File: src/rtl/i2c_master_ctrl.sv
// Single-byte I2C master: START, address+R/W, one data byte, STOP.
// Open-drain bus outputs are registered; a high *_oe pulls the line low.
module i2c_master_ctrl #(
  parameter int CLK_DIV = 4
) (
  input  logic       clk,
  input  logic       rst_n,
  input  logic       cmd_valid,
  output logic       cmd_ready,
  input  logic [6:0] cmd_addr,
  input  logic       cmd_rw,
  input  logic [7:0] cmd_wdata,
  output logic       rsp_valid,
  output logic [7:0] rsp_rdata,
  output logic       rsp_nack,
  output logic       busy,
  output logic       scl_oe,
  output logic       sda_oe,
  input  logic       sda_in
);

  typedef enum logic [3:0] {
    IDLE, START, ADDR, ADDR_ACK, WDATA,
    WACK, RDATA, RACK, STOP, DONE
  } state_t;

  state_t      state, state_n;
  logic [7:0]  qcnt;
  logic [1:0]  phase;
  logic [2:0]  bcnt;
  logic [6:0]  addr;
  logic        rw;
  logic [7:0]  wdata;
  logic [7:0]  rdata;
  logic [7:0]  abyte;
  logic        nack;
  logic        accept;
  logic        tick;
  logic        bit_end;
  logic        byte_end;
  logic        samp;
  logic        shift_st;
  logic        tx_bit;
  logic        scl_n;
  logic        sda_n;

  assign cmd_ready = (state == IDLE);
  assign busy      = (state != IDLE);
  assign accept    = cmd_valid && cmd_ready;
  assign tick      = (qcnt == 8'(CLK_DIV - 1));
  assign bit_end   = tick && (phase == 2'd3);
  assign byte_end  = bit_end && (bcnt == 3'd7);
  assign samp      = (phase == 2'd3) && (qcnt == 8'd0);
  assign shift_st  = (state == ADDR) || (state == WDATA)
                  || (state == RDATA);
  assign abyte     = {addr, rw};
  assign tx_bit    = (state == ADDR) ? abyte[~bcnt]
                                     : wdata[~bcnt];

  always_comb begin
    state_n = state;
    scl_n   = 1'b0;
    sda_n   = 1'b0;
    unique case (state)
      IDLE:     if (cmd_valid) state_n = START;
      START: begin
        scl_n = (phase == 2'd3);
        sda_n = phase[1];
        if (bit_end) state_n = ADDR;
      end
      ADDR: begin
        scl_n = ~phase[1];
        sda_n = ~tx_bit;
        if (byte_end) state_n = ADDR_ACK;
      end
      ADDR_ACK: begin
        scl_n = ~phase[1];
        if (bit_end) begin
          if (nack)    state_n = STOP;
          else if (rw) state_n = RDATA;
          else         state_n = WDATA;
        end
      end
      WDATA: begin
        scl_n = ~phase[1];
        sda_n = ~tx_bit;
        if (byte_end) state_n = WACK;
      end
      WACK: begin
        scl_n = ~phase[1];
        if (bit_end) state_n = STOP;
      end
      RDATA: begin
        scl_n = ~phase[1];
        if (byte_end) state_n = RACK;
      end
      RACK: begin
        // single-byte read: master answers NACK
        scl_n = ~phase[1];
        if (bit_end) state_n = STOP;
      end
      STOP: begin
        scl_n = (phase == 2'd0);
        sda_n = ~phase[1];
        if (bit_end) state_n = DONE;
      end
      DONE:     state_n = IDLE;
      default:  state_n = IDLE;
    endcase
  end

  always_ff @(posedge clk or negedge rst_n) begin
    if (!rst_n) begin
      state     <= IDLE;
      qcnt      <= '0;
      phase     <= '0;
      bcnt      <= '0;
      addr      <= '0;
      rw        <= 1'b0;
      wdata     <= '0;
      rdata     <= '0;
      nack      <= 1'b0;
      scl_oe    <= 1'b0;
      sda_oe    <= 1'b0;
      rsp_valid <= 1'b0;
      rsp_rdata <= '0;
      rsp_nack  <= 1'b0;
    end else begin
      state     <= state_n;
      scl_oe    <= scl_n;
      sda_oe    <= sda_n;
      rsp_valid <= (state == DONE);
      if (state == IDLE || state == DONE) begin
        qcnt  <= '0;
        phase <= '0;
        bcnt  <= '0;
      end else if (tick) begin
        qcnt  <= '0;
        phase <= phase + 2'd1;
        if (bit_end && shift_st) bcnt <= bcnt + 3'd1;
      end else begin
        qcnt <= qcnt + 8'd1;
      end
      if (accept) begin
        addr      <= cmd_addr;
        rw        <= cmd_rw;
        wdata     <= cmd_wdata;
        rdata     <= '0;
        nack      <= 1'b0;
        rsp_rdata <= '0;
        rsp_nack  <= 1'b0;
      end
      if (samp) begin
        unique case (state)
          ADDR_ACK, WACK: nack  <= sda_in;
          RDATA:          rdata <= {rdata[6:0], sda_in};
          default: ;
        endcase
      end
      if (state == DONE) begin
        rsp_rdata <= rdata;
        rsp_nack  <= nack;
      end
    end
  end

endmodule

File: config.mk
export PLATFORM = ihp-sg13g2
export DESIGN_NAME = i2c_master_ctrl
export DESIGN_NICKNAME = d
export VERILOG_FILES = /design/src/rtl/i2c_master_ctrl.sv
export SDC_FILE = /design/constraint.sdc
export NUM_CORES = 1
export LEC_CHECK = 0
export BUFFER_PORTS_ARGS = -buffer_cell sg13g2_buf_2
export CAP_MARGIN = 30
export CORE_ASPECT_RATIO = 1.75
export CORE_UTILIZATION = 45
export DETAILED_ROUTE_END_ITERATION = 10
export PLACE_DENSITY = 0.66
export SLEW_MARGIN = 30
export SYNTH_ARGS = -nofsm -noshare
export SYNTH_HDL_FRONTEND = slang
export SYNTH_SLANG_ARGS = --single-unit
File: constraint.sdc
create_clock -name clk -period 2.9 [get_ports clk]
set_input_delay 0.725 -clock clk [delete_from_list [all_inputs] [get_ports clk]]
set_output_delay 0.725 -clock clk [all_outputs]
set_load 0.05 [all_outputs]
==> results.sh, run 1 <==
export IMPL_status="completed"
export IMPL_wl_per_cell_microns=25.2
export IMPL_cts_hold_fix_buffers=0
export IMPL_drt_first_iter_violations=93
export IMPL_cts_tree="done"
export IMPL_final_common_cell="dfrbpq_1"
export IMPL_power_switching_uw=433
export IMPL_grt_overflow_total=0
export IMPL_wl_metal3_mm=2.54
export IMPL_maxSlewHeadroom=0.856
export IMPL_cts_buffers_inserted=9
export IMPL_grt_pass1_vias=1754
export IMPL_avgViaCountPerCell=6.08
export IMPL_post_cts_setup_buffer_count=0
export IMPL_die_x_microns=112
export IMPL_nFillCells=584
export IMPL_irDropWorstVdd_uv=2110
export IMPL_skew_ps=6.40
export IMPL_antenna_found_initial=0
export IMPL_crit_path_end_kind="primary output"
export IMPL_wl_metal2_mm=4.40
export IMPL_antennaDiodeCount=0
export IMPL_period_share=0.577
export IMPL_place_congestion=0.466
export IMPL_grt_pass1_wl_mm=11.2
export IMPL_drtAntennaViolNets=0
export IMPL_worstSetupStartpoint="state[0]"
export IMPL_wirelength_mm=7.01
export IMPL_syn_area_per_cell_sq_um=20.3
export IMPL_drc_errors=0
export IMPL_synthesis_area_sq_um=4640
export IMPL_io_buffers=33
export IMPL_arrival_ps=950
export IMPL_p_int_mw=1.58
export IMPL_die_area_sq_um=18900
export IMPL_synth_cells=228
export IMPL_num_vias=1691
export IMPL_synthTopCellsByArea="dfrbpq_1, mux2_1, mux4_1"
export IMPL_p_leak_nw=333
export IMPL_rsz0062_at_grt="no"
export IMPL_tightest_slew_ps=360
export IMPL_fmax_mhz=597
export IMPL_setup_violations_final=0
export IMPL_r2r_start="qcnt[2]"
export IMPL_rows=35
export IMPL_min_from="rsp_rdata[7]"
export IMPL_maxCapViolations=0
export IMPL_first_pass_iters=4
export IMPL_top_usage_layer="Metal2"
export IMPL_start_util=0.459
export IMPL_ys_ff_latch=54
export IMPL_dp_hpwl_mm=5.56
export IMPL_cts_resized=0
export IMPL_ys_warn_count=1
export IMPL_grt_use_metal2=0.158
export IMPL_synth_fp_nets=248
export IMPL_drv_slew=0
export IMPL_io_pins=34
export IMPL_pwr_density_cell_nw_per_um2=394
export IMPL_clockPowerShare=0.129
export IMPL_final_net_count=298
export IMPL_taps=0
export IMPL_ys_seq_area_frac=0.570
export IMPL_synthToLayoutAreaGrowth_pct=10.3
export IMPL_combPwrFrac=0.200
export IMPL_tns_ps=0
export IMPL_synth_flop_cell="dfrbpq_1"
export IMPL_p_seq_frac=0.671
export IMPL_mostFrequentLayoutCells="dfrbpq_1, buf_2, mux2_1"
export IMPL_clk_latency_ps=230
export IMPL_fin_ws_ps=1230
export IMPL_clk_pin_slew_ps=40
export IMPL_grt_max_degree=9
export IMPL_crit_required_ps=2170
export IMPL_drv_fanout=0
export IMPL_dp_slack_ps=1180
export IMPL_grt_util_metal4=0
export IMPL_yosysTopAreaCell="dfrbpq_1"
export IMPL_ys_types=31
export IMPL_cts_path_max_buffers=2
export IMPL_coreArea_sq_um=10100
export IMPL_wl_metal4_microns=73
export IMPL_finalHoldViolCount=0
export IMPL_use_metal3=0.0735
export IMPL_utilization=0.507
export IMPL_synth_top_area_share=0.570
export IMPL_critPathLaunchType="register"
export IMPL_timing_final_crit_period_ps=1670
export IMPL_path_max_fanout=6
export IMPL_clkSinkCount=54
export IMPL_drive_above_1_share=0.180
export IMPL_track_usage=0.0553
export IMPL_crit_type="register to primary output"
export IMPL_hold_path_class="register to register"
export IMPL_swShare=0.214
export IMPL_clock_root_buffer="buf_4"
export IMPL_die_h_microns=169
export IMPL_cts_htree_levels=3
==> metrics by stage <==
| stage | total power [mW] | hold slack [ps] | instance area [sq um] | instances |
|---|---|---|---|---|
| 6_report | 2.02 | 302 | 5120 | 278 |
| 5_1_grt | 2.11 | 327 | 5120 | 278 |
| 4_1_cts | 2.04 | 305 | 5120 | 278 |
| 3_5_place_dp | 1.78 | 291 | 4980 | 267 |
| 3_3_place_gp | 1.77 | 287 | 4980 | 267 |
| 2_1_floorplan | 1.67 | 280 | 4640 | 228 |
==> area by class of cell <==
class | instances | area (sq um) | share of cell area
Inverter | 14 | 76.2 | 0.0149
Multi-Input combinational cell | 148 | 1820 | 0.356
Clock buffer | 9 | 131 | 0.0255
Sequential cell | 54 | 2650 | 0.517
Clock inverter | 2 | 10.9 | 0.00213
Timing Repair Buffer | 51 | 430 | 0.0840
==> worst paths after layout <==
check | slack [ps] | cells past startpoint | to
setup / recovery | 1230 | 2 | cmd_ready
hold / removal | 300 | 2 | rsp_rdata[7]
setup reg to reg | 1470 | 5 | rdata[6]
hold reg to reg | 300 | 2 | rsp_rdata[7]
max in group asynchronous | 1570 | 4 | wdata[3]
min in group asynchronous | 720 | 1 | state[3]
==> routing by layer <==
layer   share of wire  vias up
Metal4          0.010        0
Metal3           0.36       12
Metal5              0        -
Metal1              -      940
Metal2           0.63      739
==> flip-flops by register name (all words and copies together) (netlist names), 2 cells and up <==
register / count
rsp_rdata: 8
wdata: 8
bcnt: 3
phase: 2
state: 4
qcnt: 8
rdata: 8
addr: 7
==> cell usage after synthesis, types with 4 or more instances <==
master,n
buf_1,8
and2_1,10
a21oi_1,8
mux4_1,4
a22oi_1,10
nand2_1,12
mux2_1,26
nand4_1,4
xor2_1,7
xnor2_1,5
inv_1,14
or2_1,4
dfrbpq_1,54
nor2_1,20
nor3_1,4
nand3_1,6
o21ai_1,4
buf_2,4
nor2b_1,4
==> power by group through the flow <==
stage               clock network (mW)  registers (mW)  logic, mW
floorplan                            0            1.34      0.332
global placement                     0            1.37      0.400
CTS                              0.272            1.36      0.407
global route                     0.298            1.37      0.444
finish                           0.260            1.35      0.404
detailed placement                   0            1.37      0.406
==> cells by family (layout without fill, tap and decap cells) <==
family	Yosys count	count (layout)	synth area share
xor+xnor	12	12	0.0375
compound gates	25	25	0.0558
buf+inv	26	76	0.0368
flops	54	54	0.570
mux	30	30	0.135
simple gates	81	81	0.165
==> worst max-delay path: stages (launching register included) <==
cell and delay (ps):
dfrbpq_1 240, nor4_2 260, buf_2 210
Note: power is estimated with default switching activity, not from simulation.
==> run 2, diff against run 1 <==
- PLACE_DENSITY: 0.66 -> 0.69
- clock period: 2.9 -> 1.5 ns (I/O delays scaled with it)
==> run 2 against run 1 <==
  * Cell count increased by 3.2%
  * Critical path type unchanged
  * Highest routed layer unchanged
  * Clock power up 98%
  * Utilization up 0.93 points
  * Count of clock-buffer cells in the layout unchanged
  * First-iteration DRC count decreased by 12%
  * Combinational power increased by 98%
  * Critical path depth up 1
  * Global-route usage is 0.21 points higher
  * Register-to-register slack got worse by 1300 ps
==> results.sh, run 2 (same netlist as run 1, synthesis figures left out) <==
export IMPL_grt_overflow_total=0
export IMPL_drv_slew=0
export IMPL_worstRegToRegCells=6
export IMPL_utilization=0.516
export IMPL_maxSlewHeadroom=0.891
export IMPL_first_pass_iters=4
export IMPL_grt_pass1_vias=1794
export IMPL_rsz0062_at_grt="no"
export IMPL_clk_latency_ps=230
export IMPL_arrival_ps=970
export IMPL_cts_hold_fix_buffers=0
export IMPL_wl_metal3_mm=2.44
export IMPL_coreArea_sq_um=10100
export IMPL_clk_pin_slew_ps=50
export IMPL_grt_use_metal2=0.170
export IMPL_fin_ws_ps=155
export IMPL_setup_violations_final=0
export IMPL_avgViaCountPerCell=5.97
export IMPL_start_util=0.459
export IMPL_fmax_mhz=744
export IMPL_die_x_microns=112
export IMPL_skew_ps=4.59
export IMPL_clkSinkCount=54
export IMPL_path_max_fanout=8
export IMPL_wl_per_cell_microns=25.2
export IMPL_synthToLayoutAreaGrowth_pct=12.3
export IMPL_drtAntennaViolNets=0
export IMPL_io_buffers=33
export IMPL_clock_root_buffer="buf_4"
export IMPL_drt_first_iter_violations=82
export IMPL_wirelength_mm=7.22
export IMPL_hold_path_depth=2
export IMPL_power_mw=3.93
export IMPL_irDropWorstVdd_uv=9400
export IMPL_cts_path_max_buffers=2
export IMPL_post_cts_setup_buffer_count=0
export IMPL_final_net_count=307
export IMPL_grt_max_degree=9
export IMPL_tns_ps=0
export IMPL_status="completed"
export IMPL_cts_tree="done"
export IMPL_wl_metal4_microns=169
export IMPL_drive_above_1_share=0.199
export IMPL_place_inst=276
export IMPL_die_area_sq_um=18900
export IMPL_antenna_found_initial=0
export IMPL_min_from="rsp_rdata[7]"
export IMPL_cts_resized=0
export IMPL_cts_htree_levels=3
export IMPL_timing_final_crit_period_ps=1340
export IMPL_drc_errors=0
export IMPL_crit_path_end_kind="primary output"
export IMPL_r2r_end="rdata[4]"
export IMPL_reg2reg_slack_ps=210
export IMPL_dp_slack_ps=214
export IMPL_top_usage_layer="Metal2"
export IMPL_place_congestion=0.473
export IMPL_tightest_slew_ps=273
export IMPL_num_vias=1712
export IMPL_crit_required_ps=1120
export IMPL_finalHoldViolCount=0
export IMPL_use_metal3=0.0712
export IMPL_rows=35
export IMPL_io_pins=34
export IMPL_mostFrequentLayoutCells="dfrbpq_1, buf_2, mux2_1"
export IMPL_wl_metal2_mm=4.62
export IMPL_grt_util_metal4=0
export IMPL_critPathLaunchType="register"
export IMPL_r2r_start="qcnt[2]"
export IMPL_crit_type="register to primary output"
export IMPL_period_share=0.896
export IMPL_p_leak_nw=330
export IMPL_pwr_density_cell_nw_per_um2=754
export IMPL_dp_hpwl_mm=5.70
export IMPL_die_h_microns=169
export IMPL_maxCapViolations=0
export IMPL_antennaDiodeCount=0
export IMPL_drv_fanout=0
export IMPL_taps=0
export IMPL_track_usage=0.0574
export IMPL_min_to="rsp_rdata[7]"
export IMPL_hold_path_class="register to register"
export IMPL_finalNonFillerCells=287
export IMPL_grt_pass1_wl_mm=11.7
export IMPL_final_common_cell="dfrbpq_1"
export IMPL_cts_buffers_inserted=9
-- run 2: per-stage QoR --
step                instance area, sq um  hold WS [ps]
global route                        5210           294
detailed placement                  5070           293
floorplan                           4640           280
global placement                    5070           285
CTS                                 5210           307
finish                              5210           303
-- run 2: worst max-delay path by stage --
stage             start       end  slack [ps]  cells after the start
4_1_cts        state[0]      busy         130                      3
2_1_floorplan  state[0]      busy           9                      3
5_1_grt        state[0]      busy          30                      3
3_3_place_gp    qcnt[2]  rdata[6]         260                      6
3_5_place_dp    qcnt[2]  rdata[7]         210                      6
6_report       state[0]      busy         160                      3
-- run 2: final cells by class --
| cell class | instances | area [sq um] |
|---|---|---|
| clock inverter | 2 | 10.9 |
| sequential | 54 | 2650 |
| timing repair buffer | 60 | 524 |
| inverter | 14 | 76.2 |
| fill | 572 | 4890 |
| clock buffer | 9 | 131 |
| multi-input combinational | 148 | 1820 |
-- run 2: worst max-delay path, cell delays in order (launching register included) --
cell and delay, ps:
dfrbpq_1 260, nor4_2 260, inv_1 70, buf_2 150
-- run 2: report_power, final --
group / internal [mW] / switching, mW
clock network: 0.225 / 0.289
logic: 0.435 / 0.366
registers: 2.42 / 0.198
-- run 2: layer usage --
layer   part of all wire  vias up
Metal1                 -      968
Metal2              0.64      711
Metal3              0.34       33
Metal4             0.023        0
Metal5                 0        -
==> run 3, diff against run 2 <==
- ABC_AREA: unset -> 1
- CORE_ASPECT_RATIO: 1.75 -> unset
- CORE_MARGIN: unset -> 18
==> run 3 against run 2 <==
  * First-iteration DRC count is 20% lower
  * Cell area hardly changed
  * Critical path depth rose by 1
  * Worst setup slack gained 87 ps
  * Area after synthesis rose by 0.82%
  * Hold slack got worse by 16 ps
  * Critical path type unchanged
  * Highest routed layer is now Metal5
==> results.sh, run 3 <==
export IMPL_crit_path_end_kind="primary output"
export IMPL_slowest_delay_ps=230
export IMPL_syn_area_per_cell_sq_um=16.4
export IMPL_tightest_slew_ps=304
export IMPL_ys_types=23
export IMPL_p_leak_nw=317
export IMPL_drive_above_1_share=0.181
export IMPL_coreArea_sq_um=9950
export IMPL_skew_ps=6.38
export IMPL_critPathLaunchType="register"
export IMPL_timing_final_crit_period_ps=1260
export IMPL_rsz0062_at_grt="no"
export IMPL_die_x_microns=138
export IMPL_antennaDiodeCount=0
export IMPL_synth_cells=285
export IMPL_maxCapViolations=0
export IMPL_finalHoldViolCount=0
export IMPL_clk_pin_slew_ps=50
export IMPL_io_pins=34
export IMPL_drv_slew=0
export IMPL_wl_metal3_mm=3.48
export IMPL_synthTopCellsByArea="dfrbpq_1, nand2_1, nand3_1"
export IMPL_grt_pass1_wl_mm=12.3
export IMPL_clk_latency_ps=230
export IMPL_wl_metal2_mm=3.64
export IMPL_worst_path_buf_inv=2
export IMPL_utilization=0.523
export IMPL_grt_overflow_total=0
export IMPL_ys_ff_latch=54
export IMPL_setup_violations_final=0
export IMPL_rows=26
export IMPL_final_common_cell="nand2_1"
export IMPL_yosysTopAreaCell="dfrbpq_1"
export IMPL_wirelength_mm=7.31
export IMPL_ys_seq_area_frac=0.566
export IMPL_synth_top_area_share=0.566
export IMPL_post_cts_setup_buffer_count=0
export IMPL_maxUsedRoutingLayer="Metal5"
export IMPL_finalNonFillerCells=343
export IMPL_period_share=0.838
export IMPL_cts_path_max_buffers=2
export IMPL_path_max_fanout=5
export IMPL_synth_fp_nets=305
export IMPL_maxSlewHeadroom=0.879
export IMPL_cts_tree="done"
export IMPL_hold_path_class="register to register"
export IMPL_path_cells="nor2_2 -> nand2_2 -> inv_2 -> buf_2"
export IMPL_arrival_ps=880
export IMPL_io_buffers=33
export IMPL_tns_ps=0
export IMPL_clkSinkCount=54
export IMPL_place_congestion=0.495
export IMPL_avgViaCountPerCell=5.75
export IMPL_synthToLayoutAreaGrowth_pct=11.3
export IMPL_die_h_microns=138
export IMPL_fmax_mhz=795
export IMPL_drv_fanout=0
export IMPL_final_net_count=363
export IMPL_synthTopCellsByCount="nand2_1, dfrbpq_1, nand3_1"
export IMPL_ys_warn_count=1
export IMPL_irDropWorstVdd_uv=7930
export IMPL_yosysMostFrequentCell="nand2_1"
export IMPL_cp_slowest_cell="dfrbpq_1"
export IMPL_wl_per_cell_microns=21.3
export IMPL_taps=0
export IMPL_cts_buffers_inserted=9
export IMPL_pwr_density_cell_nw_per_um2=798
export IMPL_drt_first_iter_violations=66
export IMPL_grt_pass1_vias=2112
export IMPL_start_util=0.470
export IMPL_crit_type="register to primary output"
export IMPL_drc_errors=0
export IMPL_track_usage=0.0566
export IMPL_synth_flop_cell="dfrbpq_1"
export IMPL_crit_required_ps=1120
export IMPL_drtAntennaViolNets=0
export IMPL_antenna_found_initial=0
export IMPL_clock_root_buffer="buf_4"
export IMPL_dp_hpwl_mm=5.78
export IMPL_cts_htree_levels=3
export IMPL_status="completed"
export IMPL_mostFrequentLayoutCells="nand2_1, dfrbpq_1, nand3_1"
export IMPL_nFillCells=580
export IMPL_num_vias=1971
export IMPL_power_mw=4.16
export IMPL_cp_top_family="flip-flops"
export IMPL_die_area_sq_um=19000
export IMPL_first_pass_iters=4
export IMPL_synthesis_area_sq_um=4680
export IMPL_place_inst=332
export IMPL_cts_hold_fix_buffers=0
export IMPL_wl_metal4_microns=187
export IMPL_cts_resized=0
export IMPL_grt_max_degree=9
[run 3: cell count changes after synthesis, sizes merged, moves of 6 or more]
cell / previous run / this run
nor3: 5 / 11
mux2: 26 / 14
and2: 10 / 1
a22oi: 10 / 1
xor2: 7 / 1
buf: 12 / 4
o21ai: 4 / 17
nor2: 20 / 30
inv: 14 / 34
nand2: 14 / 60
nand3: 6 / 36
[run 3: kinds of logic (layout without fill, tap and decap cells)]
logic type	after synthesis	in the layout	synth area share
AND/OR/NAND/NOR	147	147	0.261
flip-flops	54	54	0.566
buffers and inverters	38	96	0.0531
AO/OA/AOI/OAI	30	30	0.0597
multiplexers	14	14	0.0543
XOR/XNOR	2	2	0.00621
[run 3: worst register-to-register path, stage delays in order, from the launching register on]
cell and delay, ps:
dfrbpq_1 230, nor2_2 130, nand2_2 100, inv_2 50
nand2_1 200, buf_1 180, mux2_1 150
[run 3: worst paths after layout]
path | startpoint | to | slack (ps) | cells past startpoint
max reg2reg | state[0] | wdata[3] | 350 | 6
min in group asynchronous | rst_n | qcnt[6] | 350 | 1
max in group asynchronous | rst_n | wdata[3] | 730 | 3
min reg2reg | qcnt[0] | qcnt[0] | 290 | 1
max | state[0] | cmd_ready | 240 | 4
min | qcnt[0] | qcnt[0] | 290 | 1
[run 3: layout make-up]
| class | count | area (sq um) | share of cell area |
|---|---|---|---|
| flip-flops and latches | 54 | 2650 | 0.508 |
| multi-input cells | 193 | 1780 | 0.343 |
| repair buffers | 51 | 441 | 0.0847 |
| inverters | 34 | 196 | 0.0376 |
| clock buffers | 9 | 131 | 0.0251 |
| clock inverters | 2 | 10.9 | 0.00209 |
[run 3: stage by stage]
| step | cell area (sq um) | hold WS, ps | setup slack [ps] |
|---|---|---|---|
| 6_report | 5210 | 286 | 242 |
| 5_1_grt | 5210 | 297 | 152 |
| 4_1_cts | 5210 | 291 | 224 |
| 3_5_place_dp | 5070 | 276 | 354 |
| 3_3_place_gp | 5070 | 274 | 353 |
| 2_1_floorplan | 4680 | 256 | 291 |
[run 3: per-layer routing]
layer   GRT usage  up-vias
Metal5          0        -
Metal4          0        2
Metal3     0.0980       23
Metal2      0.132      853
Metal1          -     1093
[run 3: report_power, final]
group / internal [mW] / total [mW] / switching (mW)
clock: 0.225 / 0.523 / 0.297
combinational: 0.423 / 1.05 / 0.630
sequential: 2.43 / 2.58 / 0.149
